`src/rtl/core_pkg.sv`:
```
// Core-wide sizing constants and shared pipeline types.
// The register-read stage takes its default geometry from here.
package core_pkg;

    localparam int NUM_EX_PIPES = 3;
    localparam int NUM_PREGS    = 64;
    localparam int PREG_IDX_W   = $clog2(NUM_PREGS);
    localparam int RR_DATA_W    = 32;
    localparam int RR_UOP_W     = 64;

    // Operand packet at the default geometry. Non-default instances build an
    // equivalent struct from their own parameters.
    typedef struct packed {
        logic [RR_UOP_W-1:0]   uop;
        logic [PREG_IDX_W-1:0] dst;
        logic [RR_DATA_W-1:0]  src1_val;
        logic [RR_DATA_W-1:0]  src2_val;
    } rr_entry_t;

endpackage

```
`src/rtl/rr_bypass_mux.sv`:
```
// Forwards a same-cycle writeback over the register-file read value.
// When several ports hit, the highest port wins, matching the register-file write order.
module rr_bypass_mux
    import core_pkg::*;
#(
    parameter int PREG_W = PREG_IDX_W,
    parameter int DATA_W = 32,
    parameter int NWB    = NUM_EX_PIPES
) (
    input  logic [PREG_W-1:0]     src_reg,
    input  logic [DATA_W-1:0]     prf_val,
    input  logic [NWB-1:0]        wb_valid,
    input  logic [NWB*PREG_W-1:0] wb_dst_index,
    input  logic [NWB*DATA_W-1:0] wb_dst_val,
    output logic [DATA_W-1:0]     fwd_val
);

    logic [NWB-1:0] hit;

    generate
        for (genvar gi = 0; gi < NWB; gi++) begin : g_hit
            assign hit[gi] = wb_valid[gi] && (wb_dst_index[gi*PREG_W +: PREG_W] == src_reg);
        end
    endgenerate

    // Ascending scan, so the last hit seen belongs to the highest port.
    always_comb begin
        fwd_val = prf_val;
        for (int i = 0; i < NWB; i++) begin
            if (hit[i]) begin
                fwd_val = wb_dst_val[i*DATA_W +: DATA_W];
            end
        end
    end

endmodule

```
`src/rtl/reg_read_stage.sv`:
```
// Register-read stage: reads the register file, forwards writebacks, and hands
// operand packets to execute through an output register plus one skid entry.
module reg_read_stage
    import core_pkg::*;
#(
    parameter int PREG_W = PREG_IDX_W,
    parameter int DATA_W = 32,
    parameter int UOP_W  = 64,
    parameter int NWB    = NUM_EX_PIPES
) (
    input  logic                  clk,
    input  logic                  rst,
    input  logic                  flush,
    input  logic                  iss_valid,
    output logic                  iss_ready,
    input  logic [PREG_W-1:0]     iss_src1_reg,
    input  logic [PREG_W-1:0]     iss_src2_reg,
    input  logic [PREG_W-1:0]     iss_dst_reg,
    input  logic [UOP_W-1:0]      iss_uop,
    output logic [PREG_W-1:0]     prf_src1_reg,
    output logic [PREG_W-1:0]     prf_src2_reg,
    input  logic [DATA_W-1:0]     prf_src1_val,
    input  logic [DATA_W-1:0]     prf_src2_val,
    input  logic [NWB-1:0]        wb_valid,
    input  logic [NWB*PREG_W-1:0] wb_dst_index,
    input  logic [NWB*DATA_W-1:0] wb_dst_val,
    output logic                  ex_valid,
    input  logic                  ex_ready,
    output logic [DATA_W-1:0]     ex_src1_val,
    output logic [DATA_W-1:0]     ex_src2_val,
    output logic [PREG_W-1:0]     ex_dst_reg,
    output logic [UOP_W-1:0]      ex_uop
);

    typedef struct packed {
        logic [UOP_W-1:0]  uop;
        logic [PREG_W-1:0] dst;
        logic [DATA_W-1:0] src1_val;
        logic [DATA_W-1:0] src2_val;
    } entry_t;

    entry_t out_reg, out_next;
    entry_t skid_reg, skid_next;
    entry_t new_entry;
    logic   out_valid_reg, out_valid_next;
    logic   skid_valid_reg, skid_valid_next;
    logic   iss_ready_reg;
    logic   iss_fire, ex_fire;
    logic [DATA_W-1:0] fwd1_val, fwd2_val;

    assign prf_src1_reg = iss_src1_reg;
    assign prf_src2_reg = iss_src2_reg;

    rr_bypass_mux #(.PREG_W(PREG_W), .DATA_W(DATA_W), .NWB(NWB)) u_byp1 (
        .src_reg      (iss_src1_reg),
        .prf_val      (prf_src1_val),
        .wb_valid     (wb_valid),
        .wb_dst_index (wb_dst_index),
        .wb_dst_val   (wb_dst_val),
        .fwd_val      (fwd1_val)
    );

    rr_bypass_mux #(.PREG_W(PREG_W), .DATA_W(DATA_W), .NWB(NWB)) u_byp2 (
        .src_reg      (iss_src2_reg),
        .prf_val      (prf_src2_val),
        .wb_valid     (wb_valid),
        .wb_dst_index (wb_dst_index),
        .wb_dst_val   (wb_dst_val),
        .fwd_val      (fwd2_val)
    );

    assign iss_fire  = iss_valid && iss_ready_reg;
    assign ex_fire   = out_valid_reg && ex_ready;
    assign new_entry = '{uop: iss_uop, dst: iss_dst_reg, src1_val: fwd1_val, src2_val: fwd2_val};

    // SKID only fills while OUT is valid, so OUT is always the older entry.
    always_comb begin
        out_next        = out_reg;
        skid_next       = skid_reg;
        out_valid_next  = out_valid_reg;
        skid_valid_next = skid_valid_reg;
        if (flush) begin
            out_valid_next  = 1'b0;
            skid_valid_next = 1'b0;
        end else if (ex_fire) begin
            if (skid_valid_reg) begin
                out_next        = skid_reg;
                skid_valid_next = iss_fire;
                if (iss_fire) skid_next = new_entry;
            end else begin
                out_valid_next = iss_fire;
                if (iss_fire) out_next = new_entry;
            end
        end else if (out_valid_reg) begin
            if (iss_fire) begin
                skid_next       = new_entry;
                skid_valid_next = 1'b1;
            end
        end else if (iss_fire) begin
            out_next       = new_entry;
            out_valid_next = 1'b1;
        end
    end

    always_ff @(posedge clk) begin
        if (rst) begin
            out_reg        <= '0;
            skid_reg       <= '0;
            out_valid_reg  <= 1'b0;
            skid_valid_reg <= 1'b0;
            iss_ready_reg  <= 1'b1;
        end else begin
            out_reg        <= out_next;
            skid_reg       <= skid_next;
            out_valid_reg  <= out_valid_next;
            skid_valid_reg <= skid_valid_next;
            iss_ready_reg  <= !skid_valid_next;
        end
    end

    assign iss_ready   = iss_ready_reg;
    assign ex_valid    = out_valid_reg;
    assign ex_src1_val = out_reg.src1_val;
    assign ex_src2_val = out_reg.src2_val;
    assign ex_dst_reg  = out_reg.dst;
    assign ex_uop      = out_reg.uop;

endmodule

```
`config.mk`:
```
export PLATFORM = ihp-sg13g2
export DESIGN_NAME = reg_read_stage
export DESIGN_NICKNAME = d
export VERILOG_FILES = /design/src/rtl/core_pkg.sv /design/src/rtl/rr_bypass_mux.sv /design/src/rtl/reg_read_stage.sv
export SDC_FILE = /design/constraint.sdc
export NUM_CORES = 1
export LEC_CHECK = 0
export ABC_AREA = 1
export BUFFER_PORTS_ARGS = -buffer_cell sg13g2_buf_2
export CAP_MARGIN = 10
export CORE_ASPECT_RATIO = 2
export CORE_UTILIZATION = 52
export DETAILED_ROUTE_END_ITERATION = 7
export HOLD_SLACK_MARGIN = 0.06
export PLACE_DENSITY_LB_ADDON = 0.25
export SETUP_SLACK_MARGIN = 0.4
export SLEW_MARGIN = 0
export SYNTH_ARGS = -nofsm -noshare
export SYNTH_HDL_FRONTEND = slang
export SYNTH_SLANG_ARGS = --single-unit
```
`constraint.sdc`:
```
create_clock -name clk -period 1.8 [get_ports clk]
set_clock_uncertainty 0.2 [all_clocks]
set_input_delay 0.36 -clock clk [delete_from_list [all_inputs] [get_ports clk]]
set_output_delay 0.36 -clock clk [all_outputs]
set_load 0.01 [all_outputs]
```
==> results.md <==
* Ports placed on the boundary at between 400 and 500
* Root buf cell: buf_16
* ANT cells at 0
* Starting Density at a little over half
* Mean area per synthesized cell at 15.2 um2
* Max-cap viol count at 0
* Detail Placement HPWL at between 60 and 70 mm
* Worst setup SP type: input port
* Number of max-fanout violations in the final report at 0
* Clock net sink count at 271
* Number of buffers between clock root and the deepest sink at 3
* Final worst path period need at 1.56 ns
* Slew at the pin closest to its max-slew limit at between 0.2 and 0.25 ns
* Count of TritonRoute iterations in the first routing pass at 5
* Insertion delay to the later sink of the worst-skew pair at between 0.2 and 0.3 ns
* Total Routing Usage GR at roughly 14%
* Design Area, Final at between 40000 and 50000 um2
* Maximum level of the CTS H-tree at 3
* Power density of the placed cells at ~400 nW/um2
* Library cell with the largest summed area after synthesis: dfrbpq_1
* Fin util at roughly three quarters
* Total cell area at the placement stage at 37000 um2
* Die boundary height at between 300 and 400 um
* Count of state elements after synthesis at between 200 and 300
* Hold Crit Start: skid_reg[132]
* Fin nets at 3183
* Placed Cells at 2815
* Timing-limited maximum frequency at between 600 and 700 MHz
* Setup CP Type: in -> reg
* Area growth from synthesis to final layout at 40.4%
* Result of the run: finished clean
* Sink of the worst hold path: skid_reg[132]
* Data arrival time of the critical path at 1.51 ns
* Tap Count at 0
* Number of antenna-violating nets in the routed design at 0
* IR drop worst, VDD at slightly above 9 mV
* Flop2flop setup slack at ~0.35 ns
* Maximum fanout along the worst path at 8
* Reg-to-Reg Start: ex_valid
* Seq/Total Area, Yosys at a little over two fifths
* Vias post-DR at approximately 18000
* Drt total wl at about 87 mm
* Ratio of routed vias to standard cells at roughly 6
* Share of the cycle needed by the critical path after routing at between 80% and 90%
* Max transition margin at 90.9%
* Synth Instances at between 1500 and 2000
* Floorplan row count at 89
* Logic depth of the worst register-to-register path at 11
* Area of the core at 57200 um2
* Leading cell types by total area after synthesis: dfrbpq_1, o21ai_1, nand2_2
* DRC violations left at 0
* Largest incremental delay on the critical path at about 0.22 ns
* Chip Width at about 210 um
* Cell variety after synth at 28
* Setup Slack @ Placement at -0.128 ns
* Post-DR wirelength/cell at ~30 um
* Antenna violations before repair at 0
* Static leakage at approximately 1.3 uW
* Max reg flops at approximately 130
* Global route total overflow at 0
* Iter 0 DRT Violations at around 1500
* Worst Setup Slack, final at ~0.24 ns
* Synthesis Warnings at 1
* Number of buffers inserted by port buffering at 415
* Vias in the first global route at around 17000
* Gpl congestion at 0.567
* Share of cells above drive strength 1 at 39.0%
* Worst r2r dst: ex_uop[13]
* Most used flip-flop cell after synthesis: dfrbpq_1
* Cell count of the worst hold path at 2
* Top-area cell type share of the netlist area at 43.9%
* Commonest cells in the synthesized netlist: o21ai_1, dfrbpq_1, nand2_2, nor2_1, a21oi_1
* Hold Crit Class: reg -> reg
* Pins over their slew limit at 0
* Clock Pin Slew Worst Setup and Hold Paths at approximately 0.030 ns
* Dominant cell by count in the synthesized netlist: o21ai_1
* Die Outline Area at 77200 um2
* TritonCTS clock tree: built
* Post-synthesis cell area at 30200 um2
* Unrepaired setup endpoints after global routing: true
* Wire length of the first global-routing pass at ~120 mm
* Maximum number of pins on one net before global-route repair at 9
* Number of setup violations in the final report at 0
* Cell family contributing the most delay on the critical path: simple AND/OR/NAND/NOR gates
* Slowest library cell on the worst path: nor4_2
* Number of buffer and inverter instances along the worst setup path at 4
* Critical path capture point type: flop
* Final std cells w/o fill at just under 3000
* Endpoints failing hold at 0
* Required time of the critical path at 1.75 ns
* Cts bufs inserted at 43
* Series of cell instances along the critical path: buf_16 > inv_2 > a22oi_1 > nand3_1 > nor4_2 > buf_8 > buf_16 > nand2_1 > nand2_2 > nand2_2 > a21oi_2
## layout by cell type, fill, tap and decap left out, drive strengths merged
master	n
o21ai	272
nor4	2
xor2	7
nand4	3
nand2b	6
a221oi	65
tiehi	271
xnor2	12
dfrbpq	271
nand2	349
nand3	134
a22oi	72
a21oi	207
nor2b	34
nor3	4
nor2	252
inv	100
buf	859
## worst reg2reg max path: cells and delay by family, from the launching register on
| kind | cells | stage delay [ns] |
|---|---|---|
| buffers and inverters | 6 | 0.48 |
| AND/OR/NAND/NOR | 3 | 0.26 |
| flip-flops | 1 | 0.20 |
| AO/OA/AOI/OAI | 2 | 0.19 |
## per-layer routing
| metal | global-route usage, % | routed length (um) | up-vias |
|---|---|---|---|
| Metal2 | 36.0 | 43900 | 8273 |
| Metal1 | - | - | 8583 |
| Metal3 | 19.7 | 35000 | 1054 |
| Metal5 | 0 | 49 | - |
| Metal4 | 1.46 | 7850 | 12 |
## power breakdown
part	switching (uW)	internal, uW	total, uW
Sequential	134	8490	8630
Combinational	1070	892	1960
Clock	1930	3960	5890
Total	3140	13300	16500
## worst max-delay path by stage
stage | startpoint | to | slack [ns] | cells after the start
6_report | iss_src1_reg[2] | ex_src1_val[19] | 0.24 | 11
5_1_grt | wb_dst_index[1] | skid_reg[15] | 0.21 | 15
4_1_cts | ex_valid | ex_src1_val[1] | 0.35 | 9
3_5_place_dp | ex_ready | ex_dst_reg[5] | -0.13 | 11
3_3_place_gp | iss_src2_reg[5] | ex_src2_val[28] | 0.02 | 12
2_1_floorplan | iss_src1_reg[3] | ex_src1_val[10] | 0.28 | 14
## metrics by stage
step	TNS (ns)	total power [uW]	hold WS [ns]
CTS	0	16300	0.0605
global placement	0	10300	0.0755
global route	0	16900	0.0612
detailed placement	-2.22	10300	0.0817
finish	0	16500	0.0863
floorplan	0	9550	0.0670
## kinds of logic after synthesis
| logic type | count (synthesis) | synth area share [%] |
|---|---|---|
| and+or+nand+nor | 784 | 23.4 |
| DFF | 271 | 43.9 |
| AOI/OAI and AO/OA | 616 | 21.2 |
| buffers and inverters | 300 | 10.6 |
| xor gates and xnor gates | 19 | 0.913 |
| other | 1 | 0.0240 |
## what timing repair did
action                     CTS  global route
hold buffers                 0             0
resized for setup          128           248
gates cloned                 0             0
setup endpoints to repair  260           245
setup buffers               18            37
pin swaps                   32            78
## area by class of cell
type / instances / area, um2
tie cells: 271 / 1970
repair buffers: 810 / 10300
multi-input cells: 1419 / 14100
clock buffers: 49 / 2220
inverters: 99 / 602
flip-flops and latches: 271 / 13300
fillers: 2439 / 14700
clock inverters: 1 / 5.44
Note: power is estimated with default switching activity, not from simulation.
